## src/rtl/fifo_wr_arbiter.sv

```systemverilog
// Round-robin arbiter sharing one FIFO write port among NREQ byte producers.
// Latency: request to grant 1 cycle; writes are same-cycle combinational from the registered grant.
// Backpressure: fifo_full suppresses all accepts and freezes the burst count without moving the grant.
module fifo_wr_arbiter #(
    parameter int NREQ  = 4,
    parameter int DW    = 8,
    parameter int BURST = 4
) (
    input  logic                     clk,
    input  logic                     rst,
    input  logic [NREQ-1:0]          req,
    input  logic [NREQ*DW-1:0]       req_data,
    input  logic                     fifo_full,
    output logic [NREQ-1:0]          gnt,
    output logic [NREQ-1:0]          accept,
    output logic [$clog2(NREQ)-1:0]  owner,
    output logic                     fifo_we,
    output logic [DW-1:0]            fifo_data_in
);

    localparam int OW = $clog2(NREQ);
    localparam int CW = $clog2(BURST + 1);

    typedef enum logic {IDLE, OWN} state_t;

    state_t        state;
    logic [CW-1:0] burst_cnt;
    logic [CW-1:0] cnt_n;
    logic          others;
    logic          own_req;
    logic [OW:0]   pick_all;
    logic [OW:0]   pick_ex;

    // Returns {found, index}; the search begins just after 'after' and wraps,
    // so 'after' itself is visited last (or never when excl is set).
    function automatic logic [OW:0] rr_pick(input logic [NREQ-1:0] r,
                                            input logic [OW-1:0]   after,
                                            input logic            excl);
        logic          found;
        logic [OW-1:0] idx;
        int            j;
        found = 1'b0;
        idx   = after;
        for (int k = 1; k <= NREQ; k++) begin
            j = (int'(after) + k) % NREQ;
            if (!found && r[j] && !(excl && k == NREQ)) begin
                found = 1'b1;
                idx   = OW'(j);
            end
        end
        return {found, idx};
    endfunction

    assign accept  = gnt & req & {NREQ{~fifo_full & ~rst}};
    assign fifo_we = |accept;

    always_comb begin
        fifo_data_in = '0;
        for (int i = 0; i < NREQ; i++) begin
            if (gnt[i]) fifo_data_in = fifo_data_in | req_data[DW*i +: DW];
        end
    end

    always_comb begin
        others = 1'b0;
        for (int i = 0; i < NREQ; i++) begin
            if (req[i] && OW'(i) != owner) others = 1'b1;
        end
    end

    assign own_req  = req[owner];
    assign cnt_n    = burst_cnt + CW'(fifo_we);
    assign pick_all = rr_pick(req, owner, 1'b0);
    assign pick_ex  = rr_pick(req, owner, 1'b1);

    always_ff @(posedge clk) begin
        if (rst) begin
            state     <= IDLE;
            gnt       <= '0;
            owner     <= OW'(NREQ - 1);
            burst_cnt <= '0;
        end else begin
            case (state)
                IDLE: begin
                    if (pick_all[OW]) begin
                        gnt       <= NREQ'(1) << pick_all[OW-1:0];
                        owner     <= pick_all[OW-1:0];
                        burst_cnt <= '0;
                        state     <= OWN;
                    end
                end
                OWN: begin
                    if (!own_req) begin
                        burst_cnt <= '0;
                        if (others) begin
                            gnt   <= NREQ'(1) << pick_ex[OW-1:0];
                            owner <= pick_ex[OW-1:0];
                        end else begin
                            gnt   <= '0;
                            state <= IDLE;
                        end
                    end else if (cnt_n == CW'(BURST)) begin
                        // Burst exhausted: hand off if anyone else waits, else restart the count.
                        burst_cnt <= '0;
                        if (others) begin
                            gnt   <= NREQ'(1) << pick_ex[OW-1:0];
                            owner <= pick_ex[OW-1:0];
                        end
                    end else begin
                        burst_cnt <= cnt_n;
                    end
                end
                default: begin
                    state <= IDLE;
                    gnt   <= '0;
                end
            endcase
        end
    end

endmodule

```

## config.mk

```make
export PLATFORM = asap7
export DESIGN_NAME = fifo_wr_arbiter
export DESIGN_NICKNAME = d
export VERILOG_FILES = /design/src/rtl/fifo_wr_arbiter.sv
export SDC_FILE = /design/constraint.sdc
export NUM_CORES = 1
export LEC_CHECK = 0
export CORE_MARGIN = 3
export CORE_UTILIZATION = 55
export CORNER = BC
export CTS_CLUSTER_DIAMETER = 10
export DETAILED_ROUTE_END_ITERATION = 7
export DONT_BUFFER_PORTS = 1
export GPL_TIMING_DRIVEN = 0
export MAX_ROUTING_LAYER = M5
export PLACE_DENSITY = 0.73
export SETUP_SLACK_MARGIN = 5.0
export SKIP_CTS_REPAIR_TIMING = 1
export SLEW_MARGIN = 20
export SYNTH_ARGS = -nofsm -noshare
export SYNTH_HDL_FRONTEND = slang
export SYNTH_SLANG_ARGS = --single-unit
```

## constraint.sdc

```tcl
# times in ps, capacitances in fF
create_clock -name clk -period 478 [get_ports clk]
set_input_delay 47.8 -clock clk [delete_from_list [all_inputs] [get_ports clk]]
set_output_delay 47.8 -clock clk [all_outputs]
set_load 1 [all_outputs]
```

Word-level counts from Yosys, hierarchy flattened
Cells that the tools add are included.

Register bits: 10. Memory bits (writable): 0. Latch bits: 0. Logic and storage cells: 103. Memories: 0. Bits in read-only memories: 0.

Multiplexer cells: 49. Bitwise logic cells: 13. Reduce and logical (&&, ||, !) cells: 18. Order comparisons: 5. Multipliers: 0. Eq/ne operators: 7. $add $sub $neg: 5. Shift-type cells: 2. Divide/modulo/power cells: 0.

Operator list (count): $mux W8 (4); $or A8 B8 Y8 (3); $mux W1 (20); $mux W4 (5); $lt A3 B4 Y1 const B (4); $mux W2 (8); $bmux W1 S2 (5); $mux W3 (3); $and A4 B4 Y4 (2); $pmux W4 S2 (1); $reduce_or A2 Y1 (4); $shl A1 B2 Y4 const A (2); $logic_and A1 B1 Y1 (7); $pmux W3 S2 (1); $add A2 B1 Y2 const B (2); $add A2 B2 Y2 const B (2); $and A1 B1 Y1 const A (4); $ne A2 B2 Y1 const A (2); $pmux W2 S2 (1); $reduce_or A4 Y1 (1); $add A3 B1 Y3 (1); $eq A3 B3 Y1 const B (1); $logic_not A1 Y1 (3); $lt A2 B3 Y1 const B (1); 10 further kinds (12).

Logic depth before layout (Yosys ltp)
Gate-level depths: netlist of the first run.

Depth after elaboration: 19. Depth in mapped cells: 8.

Worst setup path before layout of the first run
OpenSTA, ideal clock, no wires.

Kind: in2reg. Start point: input port req[3]. End point: register gnt[2]. Stages on the path: 7. Buffers on the path: 1. Required time: 463.0 ps. Setup slack: 269.2 ps. Library setup time: 15.0 ps. Arrival time: 193.7 ps. Cells stage by stage: BUFx3 > AO22x1 > OAI21x1 > AND4x2 > OA22x2 > AND4x1 > AO21x2.

Cells in the longest elaborated chain, start to end: 16.

Ends and longest elaborated chain: start, declared (line 11) `input logic [NREQ-1:0] req,`; $bmux W1 S2 (line 46) `if (!found && r[j] && !(excl && k == NREQ)) begin`; $mux W1 (implied by the code) (2 in series) (line 46); $mux W1 (line 46); $logic_not A1 Y1 (line 46); $logic_and A1 B1 Y1 (line 46); $mux W1 (line 46); $logic_not A1 Y1 (line 46); $logic_and A1 B1 Y1 (line 46); $mux W1; $logic_not A1 Y1; $logic_and A1 B1 Y1; $mux W2 (line 46); $shl A1 B2 Y4 (line 86) `gnt <= NREQ'(1) << pick_all[OW-1:0];`; $mux W4 (line 85) `if (pick_all[OW]) begin`; $pmux W4 S2 (line 83) `case (state)`; end signal, assigned (line 86); end signal, assigned (line 96) `gnt <= NREQ'(1) << pick_ex[OW-1:0];`; end signal, assigned (line 106) `gnt <= NREQ'(1) << pick_ex[OW-1:0];`; end, declared (line 14) `output logic [NREQ-1:0] gnt,`.

Several ways; a longest one is shown, not always the timed one. The select of a mux whose other input is x is not followed. A chain may end at the register's enable or synchronous reset.

Worst setup path in the final report of the first run
Start point: register owner[1]. End point: register owner[1].

Cells in the longest elaborated chain, start to end: 16.

Ends and longest elaborated chain: start, declared (line 16) `output logic [$clog2(NREQ)-1:0] owner,`; start signal, assigned (line 80) `owner <= OW'(NREQ - 1);`; start signal, assigned (line 87) `owner <= pick_all[OW-1:0];`; start signal, assigned (line 97) `owner <= pick_ex[OW-1:0];`; $add A2 B1 Y2 (line 45) `j = (int'(after) + k) % NREQ;`; $bmux W1 S2 (line 46); $mux W1 (implied by the code) (2 in series) (line 46); $mux W1 (line 46); $logic_not A1 Y1 (line 46); $logic_and A1 B1 Y1 (line 46); $mux W1 (line 46); $logic_not A1 Y1 (line 46); $logic_and A1 B1 Y1 (line 46); $mux W1; $logic_not A1 Y1; $logic_and A1 B1 Y1; $mux W2 / $mux W1 (equally long branches) (line 46); $mux W2 / $ne A2 B2 Y1 (equally long branches); $pmux W2 S2 / $reduce_and A2 Y1 (equally long branches).

Several ways; a longest one is shown, not always the timed one. The select of a mux whose other input is x is not followed.

==> flow_metrics.tcl, run 1 <==
set metrics [dict create \
    synthCells 121 \
    synth.top_cells.by_area "DFFHQNx1 21%, AO22x1 10%, AO221x1 8.3%" \
    clk_pin_slew_ps 14 \
    rr_worst_depth 7 \
    hold_depth 2 \
    hold_slack_ps 24.7 \
    r2r-end "owner[1]" \
    max-cap-violations 0 \
    m4_length_um 60 \
    grtUsagem3 0.0651 \
    rrSetupSlack_ps 261 \
    synth_top_area_frac 0.207 \
    reg2reg_from "owner[1]" \
    arrival_ps 244 \
    overflow 0 \
    hold_viol 0 \
    wl_per_cell_um 2.78 \
    ctsHtreeMaxLevel 1 \
    swShare 0.420 \
    p_per_area_nw_per_um2 13200 \
    route.detailed.drc 0 \
    synth_warnings 1 \
    rsz0062_at_grt "false" \
    comb_power_share 0.637 \
    yosysMostFrequentCell "INVx1" \
    die_area_um2 122 \
    syn_nets 160 \
    cpMaxStageDelayCell "DFFHQNx1" \
    max_slew_margin 0.857 \
    max_stage_delay_ps 55 \
    synthDistinctLibCells 33 \
    cp-startpoint "owner[1]" \
    grt_pass1_wl_um 625 \
    slew_viol_final 0 \
    synth_ff_type "DFFHQNx1" \
    vdd_ir_drop_max_uv 4230 \
    drt_wl_total_um 440 \
    internal_power_mw 0.117 \
    leakage_nw 8.78 \
    cts_tree "done" \
    start_util 0.612 \
    required_ps 506 \
    async_flop_share 0 \
    post-route-util 0.664 \
    antenna_left 0 \
    end_kind "flop" \
    dr.pass1.iters 4 \
    min_period_ps 217 \
    use_m2 0.0820 \
    numPortBuffers 0 \
    cts_sinks 10 \
    gp_congestion 0.548 \
    routed_via_density 7.58 \
    ys_seq_area_frac 0.207 \
    drt_iter0_drc 65 \
    grt_use_m4 0.0253 \
    fp.dieH_um 11.1 \
    status "finished clean" \
    cp_max_fo 7 \
    clk_path_buf_depth 2 \
    insertion_delay_ps 29 \
    crit_type "flop to flop" \
    wl_m3_um 175 \
    diodes 0 \
    gr-usage-all-layers 0.0533 \
    synth_commonest_cells "15 x INVx1, 11 x AO22x1, 10 x DFFHQNx1" \
    hold_end "state" \
    ys_ff_latch 10 \
    fp-row-count 17 \
    crit_cells 7 \
    netSwitchingPower_mw 0.0847 \
    grt_max_degree 11 \
    skew_ps 1.99 \
    vias 1198 \
    synth_top_area_cell "DFFHQNx1" \
    io_pins 58 \
    finalSetupViolCount 0 \
    avgSynthCellArea_um2 0.117 \
    max_slew.worst_pin.slew_ps 45.7 \
    grt.busiest_layer "M2" \
    post-route-period-util 0.453 \
    nNetsFinal 165 \
    start_kind "flop" \
    worstPathCellList "INVx3 -> OA211x2 -> OR3x2 -> AO21x2 -> OA21x2 -> OR3x1 -> AND2x4" \
    crit_family "compound AO/OA/AOI/OAI gates" \
    seq_power_share 0.268 \
    fmax_mhz 4620 \
    coreArea_um2 23.1 \
    dp_hpwl_um 385 \
    wl_m2_um 147 \
    cts_buffers 3 \
    drive_gt1_frac 0.290 \
    cts-root-buf "BUFx2" \
    finalSetupTns_ps 0 \
    synth_area_um2 14.1 \
    die_w_um 11.1 \
    grt_pass1_vias 1080 \
    syn_to_final_growth_pct 8.58 \
    min_path_type "input port to flop" \
    hold_start "rst" \
    cp_num_buf_inv 1 \
    clockPowerShare 0.095 \
]
flip-flops by register name, summed over array words and instances, names as in the netlist:
| signal | cells |
|---|---|
| burst_cnt | 3 |
| gnt | 4 |
| owner | 2 |
| state | 1 |
how the worst max path moves through the flow:
stage               end  slack [ps]
2_1_floorplan    gnt[2]         269
3_3_place_gp     gnt[3]         262
3_5_place_dp     gnt[3]         261
4_1_cts        owner[1]         262
5_1_grt        owner[1]         256
6_report       owner[1]         261
power groups by stage:
stage	clock (mW)	combinational, mW	sequential (mW)
after floorplan	0	0.117	0.0542
final	0.0191	0.128	0.0540
after detailed placement	0	0.130	0.0551
after global placement	0	0.128	0.0551
after CTS	0.0195	0.130	0.0540
after global routing	0.0203	0.135	0.0544
cells by family (layout without fill, tap and decap cells):
logic type / count (synthesis) / count (layout) / share of synthesized area
AND/OR/NAND/NOR: 37 / 37 / 0.243
flip-flops: 10 / 10 / 0.207
buffers and inverters: 24 / 27 / 0.104
AO/OA/AOI/OAI: 49 / 49 / 0.434
XOR/XNOR: 1 / 1 / 0.0114
cells in the final DEF (no fill, tap or decap), types with 2 or more instances in the layout:
cell type / n
AO21x1: 5
OA211x2: 5
AO221x1: 8
AND3x1: 6
DFFHQNx1: 10
AO22x1: 11
AOI21x1: 2
AND2x2: 2
OA21x2: 5
BUFx2: 7
OR3x1: 9
OAI21x1: 3
INVx1: 15
NOR2x1: 8
AO21x2: 5
NAND2x1: 3
AND4x1: 4
layout make-up:
type,count,area (um^2)
clock buffer,3,0.219
tap,34,0.991
fill,127,7.74
multi-input combinational,87,9.71
inverter,17,0.831
sequential,10,2.92
buffer,7,0.642
per-stage QoR:
stage | instances | worst slack (ps) | instance area [um^2] | total power [mW]
2_1_floorplan | 121 | 269 | 14.1 | 0.171
3_3_place_gp | 155 | 262 | 15.1 | 0.183
3_5_place_dp | 155 | 261 | 15.1 | 0.185
4_1_cts | 158 | 262 | 15.3 | 0.203
5_1_grt | 158 | 256 | 15.3 | 0.210
6_report | 158 | 261 | 15.3 | 0.201
metal layers:
metal  share of wire  vias up
M4              0.14       35
M2              0.33      594
M6                 0        0
M7                 0        -
M3              0.40      108
M1                 -      461
M5              0.13        0
Power figures use the tool's default switching activity.
==> run 2: changes to the inputs <==
--- a/config.mk
+++ b/config.mk
@@ -5,6 +5,7 @@
 export SDC_FILE = /design/constraint.sdc
 export NUM_CORES = 1
 export LEC_CHECK = 0
+export ABC_AREA = 1
 export CORE_MARGIN = 3
 export CORE_UTILIZATION = 55
 export CORNER = BC
@@ -13,7 +14,7 @@
 export DONT_BUFFER_PORTS = 1
 export GPL_TIMING_DRIVEN = 0
 export MAX_ROUTING_LAYER = M5
-export PLACE_DENSITY = 0.73
+export PLACE_DENSITY = 0.76
 export SETUP_SLACK_MARGIN = 5.0
 export SKIP_CTS_REPAIR_TIMING = 1
 export SLEW_MARGIN = 20
==> constraint.sdc (replaced) <==
# times in ps, capacitances in fF
create_clock -name clk -period 190 [get_ports clk]
set_input_delay 19 -clock clk [delete_from_list [all_inputs] [get_ports clk]]
set_output_delay 19 -clock clk [all_outputs]
set_load 1 [all_outputs]
==> run 2 against run 1 <==
Against the previous run: the flow now finishes with violations (negative setup slack); worst hold slack worse by 17 ps; sequential cell count unchanged; wire length increased by 33%; highest routed layer unchanged.
==> flow_metrics.tcl, run 2 <==
set metrics [dict create \
    antenna_left 0 \
    max_slew.worst_pin.slew_ps 70.4 \
    gr-usage-all-layers 0.0529 \
    post-route-util 0.715 \
    gp_congestion 0.544 \
    hold_slack_ps 7.98 \
    min_period_ps 229 \
    multi_input_area_um2 16.4 \
    grt_use_m4 0.0223 \
    finalSetupTns_ps -252 \
    synth_area_um2 21.2 \
    crit_family "buffers and inverters" \
    ys_ff_latch 10 \
    use_m2 0.0737 \
    synth.top_cells.by_area "DFFHQNx1 14%, OAI21x1 11%, NAND2x2 9.6%" \
    max-cap-violations 0 \
    reg.largest.list "gnt x4, burst_cnt x3, owner x2" \
    fp.dieH_um 12.2 \
    synth_top_area_cell "DFFHQNx1" \
    cp_num_buf_inv 4 \
    wl_per_cell_um 2.28 \
    drt_iter0_drc 36 \
    grt_pass1_wl_um 786 \
    hold_viol 0 \
    die_w_um 12.2 \
    leakage_nw 17.3 \
    fmax_mhz 4370 \
    p_per_area_nw_per_um2 42500 \
    drt_wl_total_um 587 \
    largest_reg_flops 4 \
    crit_cells 12 \
    cp_max_fo 5 \
    clk_path_buf_depth 2 \
    async_flop_share 0 \
    status "finished, violations left" \
    seq_area_um2 2.97 \
    dp_hpwl_um 464 \
    required_ps 213 \
    synth_warnings 1 \
    finalSetupViolCount 10 \
    dp_slack_ps -41.1 \
    violations "negative setup slack" \
    top_register "gnt" \
    nNetsFinal 254 \
    overflow 0 \
    grt_max_degree 11 \
    timing.final.ws_setup_ps -38.6 \
    fp-row-count 22 \
    diodes 0 \
    final_cell_mix "32 x BUFx3, 20 x OAI21x1, 19 x NOR2x1" \
    fillCellCount 185 \
    grt_pass1_vias 1461 \
    post-route-period-util 1.20 \
    cts-root-buf "BUFx2" \
    cts_sinks 10 \
    slew_viol_final 0 \
    synth_top_area_frac 0.138 \
    synth_commonest_cells "20 x NOR2x1, 20 x OAI21x1, 16 x NAND2x1" \
    synthDistinctLibCells 26 \
    cts_buffers 3 \
    vias 1726 \
    max_stage_delay_ps 44 \
    grtUsagem3 0.0768 \
    vdd_ir_drop_max_uv 12200 \
    cpMaxStageDelayCell "DFFHQNx1" \
    arrival_ps 252 \
    dr.pass1.iters 4 \
    die_area_um2 149 \
    io_pins 58 \
    hold_depth 3 \
    route.detailed.drc 0 \
    rrSetupSlack_ps -39 \
    syn_to_final_growth_pct 23.5 \
    total_power_mw 1.11 \
    avgSynthCellArea_um2 0.122 \
    coreArea_um2 36.6 \
    clk_pin_slew_ps 13 \
    ys_seq_area_frac 0.138 \
    worstPathCellList "BUFx12 -> XOR2x2 -> INVx3 -> NAND2x2 -> NAND2x2 -> INVx3 -> OAI21x1 -> BUFx3 -> AOI21x1 -> NOR2x1 -> OAI21x1 -> NOR2x2" \
    synthCells 174 \
    end_kind "flop" \
    max_slew_margin 0.780 \
    final_common_cell "BUFx3" \
    insertion_delay_ps 29 \
    routed_via_density 6.72 \
    rsz0062_at_grt "true" \
    numPortBuffers 0 \
    start_kind "flop" \
    skew_ps 1.59 \
    drive_gt1_frac 0.455 \
    synth_ff_type "DFFHQNx1" \
    crit_type "flop to flop" \
    min_path_type "input port to flop" \
    rr_worst_depth 12 \
    cts_tree "done" \
    ctsHtreeMaxLevel 1 \
    syn_nets 213 \
    start_util 0.579 \
    grt.busiest_layer "M3" \
]
## run 2: cell count changes in the layout (fill, tap and decap cells not counted), sizes merged, moves of 5 or more
cell / change
BUF: +32
NAND2: +27
NOR2: +18
OAI21: +17
NAND3: +12
AOI21: +10
OR3: -10
INV: +9
AO21: -8
AND4: -5
OA211: -5
## run 2: metal layers
layer  wire length (um)  vias up
M7                    0        -
M6                    0        0
M5                   67        0
M4                   62       44
M3                  276      122
M2                  181      891
M1                    -      669
## run 2: cell families after synthesis
logic type      synth area share
buf+inv                   0.0992
simple gates               0.445
flops                      0.138
compound gates             0.311
xor+xnor                 0.00758
## run 2: per-stage QoR
step                cells  cell area, um^2
floorplan             174             21.1
global placement      218             22.4
detailed placement    218             22.4
CTS                   221             22.6
global route          257             26.1
finish                257             26.1
## run 2: where the power goes
group          internal (mW)  leakage, nW  switching [mW]
registers              0.119         1.73          0.0193
clock network         0.0213        0.130          0.0252
logic                  0.392         15.4           0.534
## run 2: tightest hold or removal path: stages
cell and delay (ps):
BUFx2 10, BUFx2 12, NOR2x1 7
## run 2: path summary, 6_finish.rpt
path / start / end
worst max register to register: owner[0] / gnt[2]
worst max-delay path: owner[0] / gnt[2]
worst min register to register: gnt[2] / gnt[2]
worst min-delay path: rst / state
## run 2: layout make-up
cell class | instances | area share
plain buffers | 4 | 0.0178
repair inverters | 1 | 0.00167
well taps | 44 | 0.0491
repair buffers | 35 | 0.119
inverters | 25 | 0.0636
flip-flops and latches | 10 | 0.114
clock buffers | 3 | 0.00837
multi-input cells | 135 | 0.627
==> run 3: changes to the inputs <==
--- a/config.mk
+++ b/config.mk
@@ -17,6 +17,7 @@
 export PLACE_DENSITY = 0.76
 export SETUP_SLACK_MARGIN = 5.0
 export SKIP_CTS_REPAIR_TIMING = 1
+export SKIP_LAST_GASP = 1
 export SLEW_MARGIN = 20
 export SYNTH_ARGS = -nofsm -noshare
 export SYNTH_HDL_FRONTEND = slang
==> run 3 against run 2 <==
Against the previous run: the run still ends with negative setup slack unresolved; sequential power hardly changed; core utilization unchanged; design area unchanged; total power fell by 0.11%; worst hold slack better by 0.079 ps; die area stayed put; sequential cell count did not move; sequential share of layout area unchanged; register-to-register slack about the same; critical endpoint unchanged; largest cell class unchanged.
==> flow_metrics.tcl, run 3 (synthesized netlist as in run 2, its figures left out) <==
set metrics [dict create \
    status "finished, violations left" \
    violations "negative setup slack" \
    clockPowerShare 0.042 \
    vdd_ir_drop_max_uv 12200 \
    cts-root-buf "BUFx2" \
    wl_m2_um 179 \
    overflow 0 \
    min_period_ps 228 \
    wl_m3_um 274 \
    dp_slack_ps -41.1 \
    comb_power_share 0.834 \
    swShare 0.521 \
    grt_pass1_vias 1461 \
    rsz0062_at_grt "true" \
    syn_to_final_growth_pct 23.5 \
    start_util 0.579 \
    antenna_left 0 \
    leakage_nw 17.3 \
    post-route-period-util 1.20 \
    grt_pass1_wl_um 786 \
    cts_tree "done" \
    seq_power_share 0.125 \
    arrival_ps 252 \
    gr-usage-all-layers 0.0529 \
    required_ps 213 \
    nNetsFinal 254 \
    drive_gt1_frac 0.455 \
    cts_buffers 3 \
    p_per_area_nw_per_um2 42500 \
    fp-row-count 22 \
    crit_type "flop to flop" \
    internal_power_mw 0.532 \
    grt_max_degree 11 \
    max-cap-violations 0 \
    die_w_um 12.2 \
    largest_reg_flops 4 \
    gp_congestion 0.544 \
    seq_area_um2 2.97 \
    max_slew.worst_pin.slew_ps 70.4 \
    hold_viol 0 \
    top_register "gnt" \
    wl_per_cell_um 2.28 \
    finalSetupTns_ps -257 \
    io_pins 58 \
    numPortBuffers 0 \
    reg.largest.list "gnt x4, burst_cnt x3, owner x2" \
    skew_ps 1.61 \
    final_common_cell "BUFx3" \
    ctsHtreeMaxLevel 1 \
    worstPathCellList "BUFx12 -> XOR2x2 -> INVx3 -> NAND2x2 -> NAND2x2 -> INVx3 -> OAI21x1 -> BUFx3 -> AOI21x1 -> NOR2x1 -> OAI21x1 -> NOR2x2" \
    clk_path_buf_depth 2 \
    final_cell_mix "32 x BUFx3, 20 x OAI21x1, 19 x NOR2x1" \
    coreArea_um2 36.6 \
    multi_input_area_um2 16.4 \
    finalSetupViolCount 10 \
    diodes 0 \
    routed_via_density 6.65 \
    start_kind "flop" \
    vias 1710 \
    max_stage_delay_ps 44 \
    fmax_mhz 4380 \
    clk_pin_slew_ps 13 \
    cts_sinks 10 \
    fp.dieH_um 12.2 \
    dr.pass1.iters 4 \
    cpMaxStageDelayCell "DFFHQNx1" \
    timing.final.ws_setup_ps -38.4 \
    m4_length_um 62 \
    cp_max_fo 5 \
    highest_layer "M5" \
    die_area_um2 149 \
    drt_wl_total_um 585 \
    fin_area_um2 26.1 \
    route.detailed.drc 0 \
    min_path_type "input port to flop" \
    place_area_um2 22.4 \
    slew_viol_final 0 \
    fillCellCount 185 \
    insertion_delay_ps 28 \
    drt_iter0_drc 36 \
    dp_hpwl_um 464 \
    max_slew_margin 0.780 \
    end_kind "flop" \
    netSwitchingPower_mw 0.578 \
]
==> run 3: cell counts in the layout (fill, tap and decap cells not counted) <==
No cell type changed its count.
==> run 3: metrics by stage <==
| stage | util | hold slack, ps | total power [mW] | std cells |
|---|---|---|---|---|
| 2_1_floorplan | - | 15.4 | 0.830 | 174 |
| 3_3_place_gp | 0.613 | 16.5 | 0.877 | 218 |
| 3_5_place_dp | 0.613 | 16.5 | 0.886 | 218 |
| 4_1_cts | 0.619 | -15.5 | 0.931 | 221 |
| 5_1_grt | 0.715 | 8.21 | 1.15 | 257 |
| 6_report | 0.715 | 8.06 | 1.11 | 257 |
==> run 3: final cells by class <==
class / count / area share
Buffer: 4 / 0.0178
Multi-Input combinational cell: 135 / 0.627
Inverter: 25 / 0.0636
Sequential cell: 10 / 0.114
Clock buffer: 3 / 0.00837
Timing Repair inverter: 1 / 0.00167
Timing Repair Buffer: 35 / 0.119
Tap cell: 44 / 0.0491
==> run 3: per-layer routing <==
metal,up-vias,GRT usage
M5,0,0.0276
M4,49,0.0223
M1,669,-
M3,120,0.0768
M7,-,-
M2,872,0.0737
M6,0,-
==> run 3: path summary, 6_finish.rpt <==
path         slack (ps)  cells past startpoint     start     end
max                 -38                     12  owner[0]  gnt[2]
min                   8                      3       rst   state
max reg2reg         -38                     12  owner[0]  gnt[2]
min reg2reg          68                      3    gnt[2]  gnt[2]
==> run 3: power groups by stage <==
stage / sequential [mW] / combinational, mW / clock, mW
after CTS: 0.135 / 0.749 / 0.0472
after detailed placement: 0.137 / 0.749 / 0
after global routing: 0.139 / 0.961 / 0.0492
final: 0.138 / 0.925 / 0.0463
after floorplan: 0.136 / 0.694 / 0
after global placement: 0.137 / 0.740 / 0
==> run 3: worst max-delay path, delay by kind of cell, from the launching register on <==
| kind | cells | cell delay, ps |
|---|---|---|
| AOI/OAI and AO/OA | 3 | 37 |
| xor gates and xnor gates | 1 | 35 |
| buffers and inverters | 4 | 59 |
| DFF | 1 | 44 |
| and+or+nand+nor | 4 | 42 |
